--- config.mk ---
export PLATFORM = ihp-sg13g2
export DESIGN_NAME = gelato_fetch_scheduler
export DESIGN_NICKNAME = d
export VERILOG_FILES = /design/src/rtl/gelato_fetch_scheduler_pkg.sv /design/src/rtl/gelato_rr_arbiter.sv /design/src/rtl/gelato_fetch_scheduler.sv
export SDC_FILE = /design/constraint.sdc
export NUM_CORES = 1
export LEC_CHECK = 0
export ABC_AREA = 1
export BUFFER_PORTS_ARGS = -buffer_cell sg13g2_buf_4
export CORE_ASPECT_RATIO = 0.8
export CORE_UTILIZATION = 47
export DETAILED_ROUTE_END_ITERATION = 10
export PLACE_DENSITY = 0.8
export SYNTH_ARGS = -nofsm -noshare
export SYNTH_HDL_FRONTEND = slang
export SYNTH_HIERARCHICAL = 1
export SYNTH_SLANG_ARGS = --single-unit
--- constraint.sdc ---
create_clock -name clk -period 5.8 [get_ports clk]
set_input_delay 0 -clock clk [delete_from_list [all_inputs] [get_ports clk]]
set_output_delay 0 -clock clk [all_outputs]
set_load 0.01 [all_outputs]
--- src/rtl/gelato_fetch_scheduler_pkg.sv ---
// Shared types for the gelato warp fetch/issue schedulers.
package gelato_types;

    localparam int WARP_NUM_DEF        = 4;
    localparam int PC_WIDTH_DEF        = 32;
    localparam int SPLIT_NUM_WIDTH_DEF = 3;

    typedef logic [$clog2(WARP_NUM_DEF)-1:0] warp_num_t;
    typedef logic [PC_WIDTH_DEF-1:0]         pc_t;
    typedef logic [SPLIT_NUM_WIDTH_DEF-1:0]  split_num_t;

    typedef enum logic {
        IDLE   = 1'b0,
        ISSUED = 1'b1
    } warp_state_e;

endpackage

--- src/rtl/gelato_rr_arbiter.sv ---
// Combinational round-robin arbiter: first asserted request at or after ptr_i.
module gelato_rr_arbiter #(
    parameter int N  = 4,
    parameter int IW = $clog2(N)
) (
    input  logic [N-1:0]  req_i,
    input  logic [IW-1:0] ptr_i,
    output logic          grant_valid_o,
    output logic [IW-1:0] grant_idx_o
);

    logic [IW-1:0] idx_s;

    // Scan from the farthest offset back to ptr_i so the nearest request wins.
    always_comb begin
        grant_valid_o = 1'b0;
        grant_idx_o   = '0;
        idx_s         = '0;
        for (int k = N - 1; k >= 0; k--) begin
            idx_s = ptr_i + IW'(k);
            if (req_i[idx_s]) begin
                grant_valid_o = 1'b1;
                grant_idx_o   = idx_s;
            end else begin
                grant_valid_o = grant_valid_o;
            end
        end
    end

endmodule

--- src/rtl/gelato_fetch_scheduler.sv ---
// Warp fetch scheduler: round-robin picks one idle, valid warp per cycle and parks
// it until decode re-activates it, keeping one instruction per warp in flight.
module gelato_fetch_scheduler
    import gelato_types::*;
#(
    parameter int WARP_NUM        = WARP_NUM_DEF,
    parameter int PC_WIDTH        = PC_WIDTH_DEF,
    parameter int SPLIT_NUM_WIDTH = SPLIT_NUM_WIDTH_DEF,
    parameter int WW              = $clog2(WARP_NUM)
) (
    input  logic                                clk,
    input  logic                                rst,
    input  logic                                rdy,
    input  logic [WARP_NUM-1:0]                 pc_valid,
    input  logic [WARP_NUM*PC_WIDTH-1:0]        pc,
    input  logic [WARP_NUM*SPLIT_NUM_WIDTH-1:0] split_table_num,
    input  logic                                activate_valid,
    input  logic [WW-1:0]                       activate_warp_num,
    output logic                                fetch_valid,
    input  logic                                fetch_ready,
    output logic [WW-1:0]                       fetch_warp_num,
    output logic [PC_WIDTH-1:0]                 fetch_pc,
    output logic [SPLIT_NUM_WIDTH-1:0]          fetch_split_num,
    output logic [31:0]                         fetch_count
);

    warp_state_e                state_q     [WARP_NUM];
    warp_state_e                state_d     [WARP_NUM];
    warp_state_e                state_act_s [WARP_NUM];
    logic [WARP_NUM-1:0]        eligible_s;
    logic [WW-1:0]              rr_ptr_q, rr_ptr_d;
    logic                       valid_q, valid_d;
    logic [WW-1:0]              warp_q, warp_d;
    logic [PC_WIDTH-1:0]        pc_q, pc_d;
    logic [SPLIT_NUM_WIDTH-1:0] split_q, split_d;
    logic [31:0]                count_q, count_d;
    logic                       load_s;
    logic                       accept_s;
    logic                       grant_valid_s;
    logic [WW-1:0]              grant_idx_s;

    // Activation is applied before the scan so a released warp competes this cycle.
    always_comb begin
        for (int i = 0; i < WARP_NUM; i++) begin
            state_act_s[i] = state_q[i];
        end
        if (activate_valid) begin
            state_act_s[activate_warp_num] = IDLE;
        end else begin
            state_act_s[0] = state_q[0];
        end
        for (int i = 0; i < WARP_NUM; i++) begin
            eligible_s[i] = pc_valid[i] && (state_act_s[i] == IDLE);
        end
    end

    gelato_rr_arbiter #(
        .N  (WARP_NUM),
        .IW (WW)
    ) u_arb (
        .req_i         (eligible_s),
        .ptr_i         (rr_ptr_q),
        .grant_valid_o (grant_valid_s),
        .grant_idx_o   (grant_idx_s)
    );

    assign load_s   = !valid_q || fetch_ready;
    assign accept_s = valid_q && fetch_ready;

    // Next-state: load the output register, park the winner, advance the pointer.
    always_comb begin
        for (int i = 0; i < WARP_NUM; i++) begin
            state_d[i] = state_q[i];
        end
        rr_ptr_d = rr_ptr_q;
        valid_d  = valid_q;
        warp_d   = warp_q;
        pc_d     = pc_q;
        split_d  = split_q;
        count_d  = count_q;
        if (rdy) begin
            for (int i = 0; i < WARP_NUM; i++) begin
                state_d[i] = state_act_s[i];
            end
            count_d = count_q + {31'b0, accept_s};
            if (load_s && grant_valid_s) begin
                valid_d              = 1'b1;
                warp_d               = grant_idx_s;
                pc_d                 = pc[grant_idx_s*PC_WIDTH +: PC_WIDTH];
                split_d              = split_table_num[grant_idx_s*SPLIT_NUM_WIDTH +: SPLIT_NUM_WIDTH];
                state_d[grant_idx_s] = ISSUED;
                rr_ptr_d             = grant_idx_s + WW'(1);
            end else if (load_s) begin
                valid_d = 1'b0;
            end else begin
                valid_d = valid_q;
            end
        end else begin
            valid_d = valid_q;
        end
    end

    // State, pointer, output register and counter.
    always_ff @(posedge clk) begin
        if (rst) begin
            for (int i = 0; i < WARP_NUM; i++) begin
                state_q[i] <= IDLE;
            end
            rr_ptr_q <= '0;
            valid_q  <= 1'b0;
            warp_q   <= '0;
            pc_q     <= '0;
            split_q  <= '0;
            count_q  <= 32'd0;
        end else begin
            for (int i = 0; i < WARP_NUM; i++) begin
                state_q[i] <= state_d[i];
            end
            rr_ptr_q <= rr_ptr_d;
            valid_q  <= valid_d;
            warp_q   <= warp_d;
            pc_q     <= pc_d;
            split_q  <= split_d;
            count_q  <= count_d;
        end
    end

    assign fetch_valid     = valid_q;
    assign fetch_warp_num  = warp_q;
    assign fetch_pc        = pc_q;
    assign fetch_split_num = split_q;
    assign fetch_count     = count_q;

endmodule

Yosys cells after proc, flatten, opt, wreduce, memory -nomap -nowiden --
Memories as Yosys holds them, arrays and structs flattened. Index checks and enable logic that the tools add are counted.
Cells by class: reduce and logical (&&, ||, !) cells 13, $lt $le $gt $ge 8, muxes and demuxes 33, shifts and indexed selects 2, div/mod/pow operators 0, eq/ne operators 0, add/sub/neg operators 5, multipliers 1, bitwise operators 13
Operators by type and width (count):
- indexed part select 128 x 8 -> 32 bit | 1
- adder 32 x 1 -> 32 bit | 1
- 2-to-1 mux 1 bit | 20
- less-than comparator 2 x 3 -> 1 bit, second input constant | 4
- indexed part select 12 x 5 -> 3 bit | 1
- binary-select mux 1 bit (select 2 bit) | 4
- logical AND 1 bit | 8
- 2-to-1 mux 2 bit | 4
- 2-to-1 mux 4 bit | 2
- >= comparator 3 bit, second input constant | 2
- less-than comparator 3 x 1 -> 1 bit, second input constant | 2
- NOT 2 -> 3 bit | 2
- adder 2 x 1 -> 2 bit, second input constant | 2
- adder 2 bit, second input constant | 2
- bitwise AND 4 bit | 1
- demux 1 bit (select 2 bit) | 2
- multiplier 2 x 2 -> 4 bit, second input constant | 1
- NOT 1 bit | 4
- NOT 4 bit | 1
- bitwise OR 1 bit | 4
- bitwise OR 4 bit | 1
- AND reduction 2 bit | 2
- 2-to-1 mux 3 bit | 1
- nonzero test 2 bit | 1
- other kinds (2) | 2
Word-level totals: ROM bits 0, memories kept 1, word-level logic and storage cells 82, latch bits 0, bits in registers 72, RAM bits 4, output and inout port bits 70, bits of input ports 151
Memory list:
- state_q | words 4, width 1, rd ports 4, clocked after memory_dff 0, write ports 4, RTL line gelato_fetch_scheduler.sv:27 | warp_state_e state_q [WARP_NUM];

Depth between registers and ports, before layout --
Gate-level depths: netlist of run 1.
depth in word-level cells 25, mapped depth 18, mapped depth without buffers 17

Cells and area by module --
The synthesis of run 1 kept the hierarchy.
Modules (own cells, without submodules):
- gelato_fetch_scheduler | seq. area each 3723.1 µm², area an instance 7411.8 µm², instances 1, cells an instance 490
- gelato_rr_arbiter | seq. area each 0.0 µm², area an instance 401.0 µm², instances 1, cells an instance 38

Worst setup path after synthesis of run 1 --
No wires, ideal clock.
path type reg2reg, start register valid_q, in the netlist fetch_valid, end register count_q[29], in the netlist fetch_count[29], required time 5680 ps, clock period less this slack 1963 ps, data arrival time 1843 ps, library setup time 120 ps, path buffers 0, stages on the path, launching flop included 12, slack 3837 ps, cell sequence dfrbpq_1 -> nand3_1 -> nor3_2 -> nand4_1 -> nor3_2 -> nand4_1 -> nor3_2 -> nand4_1 -> nor3_2 -> nand3_1 -> nand2_1 -> nor2b_2
On the way: longest elaborated chain between the ends 2
Ends and longest elaborated chain:
- from (decl) | RTL line gelato_fetch_scheduler.sv:32 | logic valid_q, valid_d;
- from (signal assigned) | RTL line gelato_fetch_scheduler.sv:120 | valid_q <= valid_d;
- logical AND 1 bit | RTL line gelato_fetch_scheduler.sv:68 | assign accept_s = valid_q && fetch_ready;
- adder 32 x 1 -> 32 bit | RTL line gelato_fetch_scheduler.sv:85 | count_d = count_q + {31'b0, accept_s};
- to (signal assigned) | RTL line gelato_fetch_scheduler.sv:124 | count_q <= count_d;
- to (decl) | RTL line gelato_fetch_scheduler.sv:36 | logic [31:0] count_q, count_d;
Every way passes these cells. A chain may end at the register's enable or synchronous reset.

Final worst setup path of run 1 --
start register rr_ptr_q[0], end register pc_q[24], in the netlist fetch_pc[24]
On the way: elaborated cells between the ends (all ways) 22, classes of those cells add/sub (3); shift (1); mux (16); reduce/logical (2)
RTL lines:
- from (decl) | RTL line gelato_fetch_scheduler.sv:31 | logic [WW-1:0] rr_ptr_q, rr_ptr_d;
- from (signal assigned) | RTL line gelato_fetch_scheduler.sv:119 | rr_ptr_q <= rr_ptr_d;
- adder 2 bit | RTL line gelato_rr_arbiter.sv:20 | idx_s = ptr_i + IW'(k);
- binary-select mux 1 bit (select 2 bit) | RTL line gelato_rr_arbiter.sv:21 | if (req_i[idx_s]) begin
- 2-to-1 mux 1 bit (implied by the code) | RTL line gelato_rr_arbiter.sv:21
- 2-to-1 mux 2 bit (3 in series) | RTL line gelato_rr_arbiter.sv:21
- 2-to-1 mux 2 bit * | RTL line gelato_rr_arbiter.sv:21
- named net grant_idx_s[1] | RTL line gelato_fetch_scheduler.sv:40 | logic [WW-1:0] grant_idx_s;
- indexed part select 128 x 8 -> 32 bit * | RTL line gelato_fetch_scheduler.sv:89 | pc_d = pc[grant_idx_s*PC_WIDTH +: PC_WIDTH];
- to (signal assigned) | RTL line gelato_fetch_scheduler.sv:122 | pc_q <= pc_d;
- to (decl) | RTL line gelato_fetch_scheduler.sv:34 | logic [PC_WIDTH-1:0] pc_q, pc_d;
The timed path passes the listed nets; every way through them passes the cells marked *. The select of a mux whose other input is x is not followed.

==> results of run 1 <==
-- cells in the mapped netlist (all sizes together) --
library cell	count
nor2	57
xnor2	1
nor3	31
tiehi	1
inv	44
and2	2
nand2	42
nand4	6
and3	1
nor2b	47
a21oi	88
buf	34
a221oi	37
nor4	4
nand3	8
dfrbpq	76
a22oi	1
xor2	1
o21ai	45
nand2b	2
-- worst max-delay path: stages, from the launching register on --
cell           delay [ps]
dfrbpq_1              200
buf_1                 210
inv_4                  70
nor2_2                 80
nor2_1                 70
nand2b_1              110
o21ai_1               210
inv_1                 120
nand2_1               100
buf_1                 190
buf_1                 220
buf_1                 210
buf_1                 200
nor2b_1                80
a221oi_1              110
a21oi_1               100
dlygate4sd3_1         400
-- cell type report --
cell class	count	area [um2]	share of cell area, %
flip-flops and latches	76	3720	27.6
multi-input cells	373	3530	26.2
clock inverters	4	21.8	0.161
inverters	44	247	1.83
clock buffers	17	749	5.55
tie cells	76	552	4.08
repair buffers	335	4680	34.7
-- logic make-up (layout without fill, tap and decap cells) --
group,Yosys count,count (layout)
compound gates,171,171
xor+xnor,2,2
buf+inv,78,400
flops,76,76
other cells,1,76
simple gates,200,200
-- registers in the layout (all words and copies together), names as in the netlist --
name	cells
fetch_count	32
fetch_pc	32
fetch_split_num	3
fetch_valid	1
fetch_warp_num	2
rr_ptr_q	2
state_q	4
-- power breakdown --
| group | internal [mW] | switching, mW |
|---|---|---|
| Combinational | 0.284 | 0.331 |
| Clock | 0.414 | 0.180 |
| Sequential | 0.797 | 0.0290 |
| Total | 1.50 | 0.540 |
-- routing by layer --
metal	global-route usage [%]	vias to the layer above	routed length (um)
Metal5	0	-	0
Metal4	0.814	0	1370
Metal3	19.6	226	11000
Metal2	35.4	2506	14400
Metal1	-	2614	-
-- worst paths after layout --
kind | startpoint | cells past startpoint | slack [ps] | end
worst max-delay path | rr_ptr_q[0]$_SDFFE_PP0P_ | 16 | 2990 | fetch_pc[24]$_SDFFE_PP0P_
worst min-delay path | activate_warp_num[1] | 4 | 20 | state_q[2]$_SDFFE_PP0P_
worst max register to register | rr_ptr_q[0]$_SDFFE_PP0P_ | 16 | 2990 | fetch_pc[24]$_SDFFE_PP0P_
worst min register to register | fetch_count[0]$_SDFFE_PP0P_ | 2 | 310 | fetch_count[0]$_SDFFE_PP0P_
-- timing repair --
item | CTS | global route
endpoints found under the hold margin | 43 | 0
hold buffers | 72 | 0
setup buffers | 0 | 0
-- per-stage QoR --
step | setup WS, ps | util, % | hold slack [ps]
floorplan | 3840 | - | 145
global placement | 3500 | 71.0 | 151
detailed placement | 3450 | 71.0 | 150
CTS | 3130 | 83.0 | 4.96
global route | 2770 | 83.0 | 17.3
finish | 2990 | 83.0 | 20.9
==> impl_metrics.tcl, run 1 <==
set metrics [dict create \
    start_util_pct 48.0 \
    synth_cells 528 \
    period_minus_slack_ps 2810 \
    cp.required_ps 5970 \
    placed_area_um2 11600 \
    yosys-top-cells-area "dfrbpq_1 48%, a21oi_1 10%, a221oi_1 6.9%" \
    fin_crit_sh_pct 48.4 \
    syn2layout_area_growth_pct 72.9 \
    dr_total_vias 5346 \
    drcViolationCount 0 \
    drt-vias-per-instance 5.78 \
    cts_root_buffer "buf_8" \
    drv_slew 0 \
    ctsResizeCount 0 \
    boundaryPins 221 \
    drv_fanout 1 \
    fmax_ghz 0.356 \
    synth_compound_area_share_pct 22.5 \
    die_x_um 179 \
    fp-row-count 30 \
    first_iter_violations 343 \
    grt_overflow 0 \
    cts_tree "done" \
    clock-sinks 76 \
    synthesis.area_um2 7810 \
    synth_area_per_cell_um2 14.8 \
    dpl.hpwl_um 19900 \
    synth_xor_xnor_area_share_pct 0.372 \
    status "finished with violations" \
    layout-drive-gt1-share_pct 28.0 \
    crit_path_start_kind "flop" \
    worstSkewPairLatency_ps 290 \
    ys_seq_elements 76 \
    cp_max_fo 8 \
    h-tree-depth 4 \
    yosysWarnings 4 \
    grt_max_degree 17 \
    cts_buffers 17 \
    yosys.area_share.simple_pct 22.4 \
    violations "max-fanout violations" \
    fill_cells 603 \
    wl_per_cell_um 28.9 \
    clock_path_buffers 2 \
    powerDensity_nw_per_um2 151 \
    critPathKind "flop to flop" \
    ys_types 28 \
    finalNetCount 1074 \
    cp.arrival_ps 2980 \
    antenna_left 0 \
    synth_comb_area_leader "compound AO/OA/AOI/OAI gates" \
    placedCellCount 832 \
    grt_pass1_wl_um 40500 \
    synth.area.mux_share_pct 0 \
    seq_area_frac_synth_pct 47.7 \
    maxSlewHeadroom_pct 87.0 \
    finalNonFillerCells 925 \
    hold_viol_final 0 \
    taps 0 \
    diodes 0 \
    p_total_mw 2.04 \
    coreArea_um2 16300 \
    final_common_cell "buf_4" \
    min_path_type "primary input to flop" \
    maxCapViolCount 0 \
    dr.pass1.iters 4 \
    synth_area_leader_cell "dfrbpq_1" \
    synth_top_area_share_pct 47.7 \
    fin_setup_tns_ps 0 \
    gr-usage-all-layers_pct 13.5 \
    layout_common_cells "220 x buf_4, 88 x a21oi_1, 76 x dfrbpq_1, 76 x tiehi, 72 x dlygate4sd3_1" \
    setup_viol 0 \
    grt_pass1_vias 5456 \
    clk_pin_slew_ps 30 \
    die_h_um 150 \
    io_buffers 220 \
    peakVddDrop_mv 1.55 \
    p_leak_nw 314 \
    dieArea_um2 26900 \
    skew_ps 14.6 \
    endpoint_kind "flop" \
    rsz0062_at_grt "no" \
    gp_congestion 0.631 \
    antenna_found_initial 0 \
    postLayoutCellArea_um2 13500 \
    tightestPinTransition_ps 325 \
    drt-total-wl_um 26800 \
]
Note: power is estimated with default switching activity, not from simulation.
==> run 2: changes to the inputs <==
==> constraint.sdc (replaced) <==
create_clock -name clk -period 2.7 [get_ports clk]
set_input_delay 0 -clock clk [delete_from_list [all_inputs] [get_ports clk]]
set_output_delay 0 -clock clk [all_outputs]
set_load 0.01 [all_outputs]
==> run 2 against run 1 <==
- the flow finishes with violations (negative hold slack, max-fanout violations)
- sequential cell count did not move
- clock-buffer cell count stayed put
- worst setup slack lost 2700 ps
- register-to-register slack got worse by 2700 ps
==> impl_metrics.tcl, run 2 (same netlist as run 1, synthesis figures left out) <==
set metrics [dict create \
    cts_buffers 17 \
    period_minus_slack_ps 2390 \
    fin_crit_sh_pct 88.6 \
    h-tree-depth 4 \
    grt_max_degree 17 \
    crit_path_start_kind "flop" \
    hold_viol_final 1 \
    first_iter_violations 385 \
    final_common_cell "buf_4" \
    worst-r2r-setup-slack_ps 310 \
    skew_ps 7.39 \
    layout-drive-gt1-share_pct 28.4 \
    maxCapViolCount 0 \
    clk_pin_slew_ps 30 \
    status "finished with violations" \
    p_total_mw 4.38 \
    drt-vias-per-instance 5.79 \
    cts_root_buffer "buf_8" \
    die_x_um 179 \
    critPathKind "flop to flop" \
    dr_total_vias 5375 \
    p_leak_nw 310 \
    clock_path_buffers 2 \
    fmax_ghz 0.418 \
    syn2layout_area_growth_pct 73.2 \
    grt_pass1_wl_um 40000 \
    cp_max_fo 6 \
    start_util_pct 48.0 \
    antenna_left 0 \
    dieArea_um2 26900 \
    wl_per_cell_um 28.4 \
    dr.pass1.iters 4 \
    maxSlewHeadroom_pct 88.8 \
    fin_ws_ps 307 \
    grt_overflow 0 \
    worstSkewPairLatency_ps 290 \
    grt_pass1_vias 5462 \
    drcViolationCount 0 \
    endpoint_kind "flop" \
    boundaryPins 221 \
    diodes 0 \
    coreArea_um2 16300 \
    drt-total-wl_um 26300 \
    drv_slew 0 \
    taps 0 \
    gr-usage-all-layers_pct 13.3 \
    dpl.hpwl_um 20000 \
    layout_common_cells "221 x buf_4, 88 x a21oi_1, 76 x dfrbpq_1, 76 x tiehi, 70 x dlygate4sd3_1" \
    antenna_found_initial 0 \
    finalNetCount 1077 \
    drv_fanout 1 \
    fill_cells 624 \
    powerDensity_nw_per_um2 324 \
    fin_setup_tns_ps 0 \
    die_h_um 150 \
    tightestPinTransition_ps 282 \
    peakVddDrop_mv 4.12 \
    gp_congestion 0.632 \
    dpl_worst_slack_ps 350 \
    cp.arrival_ps 2570 \
    clock-sinks 76 \
    min_path_type "primary input to flop" \
    setup_viol 0 \
    cp.required_ps 2870 \
    violations "negative hold slack, max-fanout violations" \
    postLayoutCellArea_um2 13500 \
    cts_tree "done" \
    placed_area_um2 11600 \
    rsz0062_at_grt "no" \
    fp-row-count 30 \
    io_buffers 220 \
    holdWs_ps -4.31 \
]
-- run 2: cell count changes in the layout (fill, tap and decap cells not counted) --
| cell | delta |
|---|---|
| buf_1 | +2 |
| buf_2 | +2 |
| buf_4 | +1 |
| dlygate4sd3_1 | -2 |
| nand2_1 | -1 |
| nand2_2 | +1 |
| nor2_1 | -1 |
| nor2_2 | +1 |
-- run 2: per-layer routing --
layer	wire, um	vias up	GRT usage (%)
Metal4	1190	2	0.305
Metal2	14300	2542	35.4
Metal1	-	2630	-
Metal3	10800	201	19.4
Metal5	17	-	0
-- run 2: area by class of cell --
class	instances	area, um2	area share (%)
Multi-Input combinational cell	373	3540	26.2
Tie cell	76	552	4.08
Inverter	44	247	1.82
Timing Repair Buffer	338	4700	34.7
Sequential cell	76	3720	27.5
Clock inverter	4	21.8	0.161
Clock buffer	17	749	5.54
-- run 2: repair_timing --
action                                  CTS  global route
setup buffers                             0             2
gates resized for setup                   0             2
hold endpoints to repair                 40             0
endpoints found under the setup margin    0             2
hold buffers                             70             0
-- run 2: per-stage QoR --
stage	utilization [%]	cells
3_3_place_gp	71.2	835
2_1_floorplan	-	603
5_1_grt	83.1	928
3_5_place_dp	71.2	835
4_1_cts	83.0	926
6_report	83.1	928
-- run 2: path summary, 6_finish.rpt --
| check | from | end | cells past startpoint |
|---|---|---|---|
| max reg2reg | fetch_valid$_SDFFE_PP0P_ | fetch_count[29]$_SDFFE_PP0P_ | 12 |
| min | pc[74] | fetch_pc[10]$_SDFFE_PP0P_ | 3 |
| min reg2reg | state_q[1]$_SDFFE_PP0P_ | state_q[1]$_SDFFE_PP0P_ | 2 |
| max | fetch_valid$_SDFFE_PP0P_ | fetch_count[29]$_SDFFE_PP0P_ | 12 |
-- run 2: worst max-delay path: stages (launching register included) --
cell,delay [ps]
dfrbpq_1,210
nand3_1,200
nor3_2,190
nand4_1,270
nor3_2,180
nand4_1,160
buf_4,120
nor3_2,150
nand4_1,280
nor3_2,240
nand3_1,140
nand2_1,60
nor2b_2,90
-- run 2: power by group --
part	internal, mW	total, mW	switching (mW)
clock network	0.889	1.27	0.380
logic	0.620	1.33	0.713
registers	1.71	1.77	0.0621
==> run 3: changes to the inputs <==
--- a/config.mk
+++ b/config.mk
@@ -7,10 +7,12 @@
 export LEC_CHECK = 0
 export ABC_AREA = 1
 export BUFFER_PORTS_ARGS = -buffer_cell sg13g2_buf_4
+export CELL_PAD_IN_SITES_DETAIL_PLACEMENT = 1
+export CELL_PAD_IN_SITES_GLOBAL_PLACEMENT = 1
 export CORE_ASPECT_RATIO = 0.8
-export CORE_UTILIZATION = 47
+export CORE_UTILIZATION = 36
 export DETAILED_ROUTE_END_ITERATION = 10
-export PLACE_DENSITY = 0.8
+export PLACE_DENSITY_LB_ADDON = 0.1
 export SYNTH_ARGS = -nofsm -noshare
 export SYNTH_HDL_FRONTEND = slang
 export SYNTH_HIERARCHICAL = 1
==> run 3 against run 2 <==
- the flow finishes with violations (max-fanout violations)
- sequential cell count is the same
- clock-buffer cell count is the same
- worst setup slack lost 160 ps
- core utilization shrank 19 points
- critical endpoint is now fetch_pc[16]$_SDFFE_PP0P_
- die area grew 24%
- clock skew shrank 2.8 ps
- first-iteration DRC count shrank 37%
- critical path type unchanged
- power shrank 0.32%
- largest cell class unchanged
- final area is essentially flat
==> impl_metrics.tcl, run 3 (same netlist as run 1, synthesis figures left out) <==
set metrics [dict create \
    power_frac_clock_pct 29.3 \
    tightestPinTransition_ps 274 \
    p_switching_mw 1.14 \
    fin_crit_sh_pct 94.4 \
    skew_ps 4.62 \
    drcViolationCount 0 \
    worst-r2r-setup-slack_ps 150 \
    holdWs_ps 61.8 \
    cp.required_ps 2870 \
    cp.arrival_ps 2720 \
    drt-vias-per-instance 5.56 \
    cts_tree "done" \
    power.internal_mw 3.22 \
    postCtsSetupBuffers 0 \
    grt_util_metal4_pct 0.640 \
    cts_buffers 17 \
    clock_path_buffers 2 \
    hold_viol_final 0 \
    p_leak_nw 497 \
    p_total_mw 4.36 \
    start_util_pct 37.0 \
    boundaryPins 221 \
    busiest_layer "Metal2" \
    period_minus_slack_ps 2550 \
    fp-row-count 34 \
    worstSkewPairLatency_ps 290 \
    drv_slew 0 \
    min_path_type "primary input to flop" \
    grt_util_metal3_pct 15.8 \
    coreArea_um2 21100 \
    final_common_cell "buf_4" \
    grt_max_degree 17 \
    hold_path.startpoint "activate_warp_num[0]" \
    critPathKind "flop to flop" \
    die_x_um 200 \
    hold_depth 5 \
    holdPathEnd "state_q[0]$_SDFFE_PP0P_" \
    gp_congestion 0.632 \
    wl_per_cell_um 29.1 \
    io_buffers 220 \
    dr.pass1.iters 4 \
    pwr-share-seq_pct 40.6 \
    dpl.hpwl_um 21200 \
    h-tree-depth 4 \
    cts_root_buffer "buf_8" \
    r2r_cells 15 \
    taps 0 \
    grt_pass1_wl_um 41600 \
    first_iter_violations 241 \
    maxSlewHeadroom_pct 89.1 \
    finalNonFillerCells 927 \
    dr_total_vias 5154 \
    clock-sinks 76 \
    dieArea_um2 33300 \
    status "finished with violations" \
    syn2layout_area_growth_pct 73.3 \
    endpoint_kind "flop" \
    switching_share_pct 26.2 \
    cts_hold_buffers 74 \
    r2r_end "fetch_pc[16]$_SDFFE_PP0P_" \
    setup_viol 0 \
    ctsResizeCount 0 \
    combPwrFrac_pct 30.1 \
    maxCapViolCount 0 \
    fmax_ghz 0.392 \
    diodes 0 \
    rsz0062_at_grt "no" \
    antenna_left 0 \
    antenna_found_initial 0 \
    grt_overflow 0 \
    peakVddDrop_mv 6.91 \
    drv_fanout 1 \
    crit_path_start_kind "flop" \
    powerDensity_nw_per_um2 322 \
    drt-total-wl_um 26900 \
    gr-usage-all-layers_pct 11.0 \
    cp_max_fo 8 \
    layout_common_cells "220 x buf_4, 88 x a21oi_1, 76 x dfrbpq_1, 76 x tiehi, 74 x dlygate4sd3_1" \
    grt_pass1_vias 5717 \
    clk_pin_slew_ps 30 \
    die_h_um 167 \
    placedCellCount 832 \
    violations "max-fanout violations" \
    r2r-start "rr_ptr_q[0]$_SDFFE_PP0P_" \
    layout-drive-gt1-share_pct 27.9 \
    finalNetCount 1076 \
    grt_use_metal2_pct 28.8 \
    fin_setup_tns_ps 0 \
]
run 3: power groups by stage:
stage	Combinational [mW]	Clock [mW]	Sequential [mW]
2_1_floorplan	0.585	0	1.79
3_3_place_gp	1.10	0	1.78
3_5_place_dp	1.13	0	1.78
4_1_cts	1.30	1.30	1.77
5_1_grt	1.44	1.35	1.78
6_report	1.31	1.28	1.77
run 3: through the flow:
step / setup WS, ps / cell area [um2] / utilization, %
after floorplan: 737 / 8360 / -
after global placement: 470 / 11600 / 54.8
after detailed placement: 341 / 11600 / 54.8
after CTS: 155 / 13500 / 64.2
after global routing: 3.49 / 13500 / 64.2
final: 150 / 13500 / 64.2
run 3: area by class of cell:
| type | count | area, um2 |
|---|---|---|
| fill | 1409 | 7560 |
| multi-input combinational | 373 | 3530 |
| inverter | 44 | 247 |
| clock inverter | 4 | 21.8 |
| timing repair buffer | 337 | 4710 |
| clock buffer | 17 | 749 |
| sequential | 76 | 3720 |
| tie | 76 | 552 |
run 3: worst max-delay path by stage:
stage	startpoint	end	slack, ps
global placement	fetch_valid$_SDFFE_PP0P_	fetch_count[29]$_SDFFE_PP0P_	470
finish	rr_ptr_q[0]$_SDFFE_PP0P_	fetch_pc[16]$_SDFFE_PP0P_	150
global route	fetch_valid$_SDFFE_PP0P_	fetch_count[29]$_SDFFE_PP0P_	3
detailed placement	fetch_valid$_SDFFE_PP0P_	fetch_count[29]$_SDFFE_PP0P_	340
floorplan	fetch_valid$_SDFFE_PP0P_	fetch_count[29]$_SDFFE_PP0P_	740
CTS	rr_ptr_q[0]$_SDFFE_PP0P_	fetch_pc[16]$_SDFFE_PP0P_	160
run 3: worst max-delay path: stages, from the launching register on:
cell	delay, ps
dfrbpq_1	250
buf_1	190
inv_4	60
nand2_1	50
nand2_2	70
nand2_2	60
nand2b_1	70
o21ai_1	190
inv_1	150
nand2_1	200
buf_1	220
buf_1	230
nor2b_1	80
a221oi_1	130
a21oi_1	100
dlygate4sd3_1	390
run 3: metal layers:
| metal | up-vias | routed length (um) |
|---|---|---|
| Metal4 | 2 | 756 |
| Metal5 | - | 28 |
| Metal3 | 88 | 11000 |
| Metal1 | 2621 | - |
| Metal2 | 2443 | 15200 |
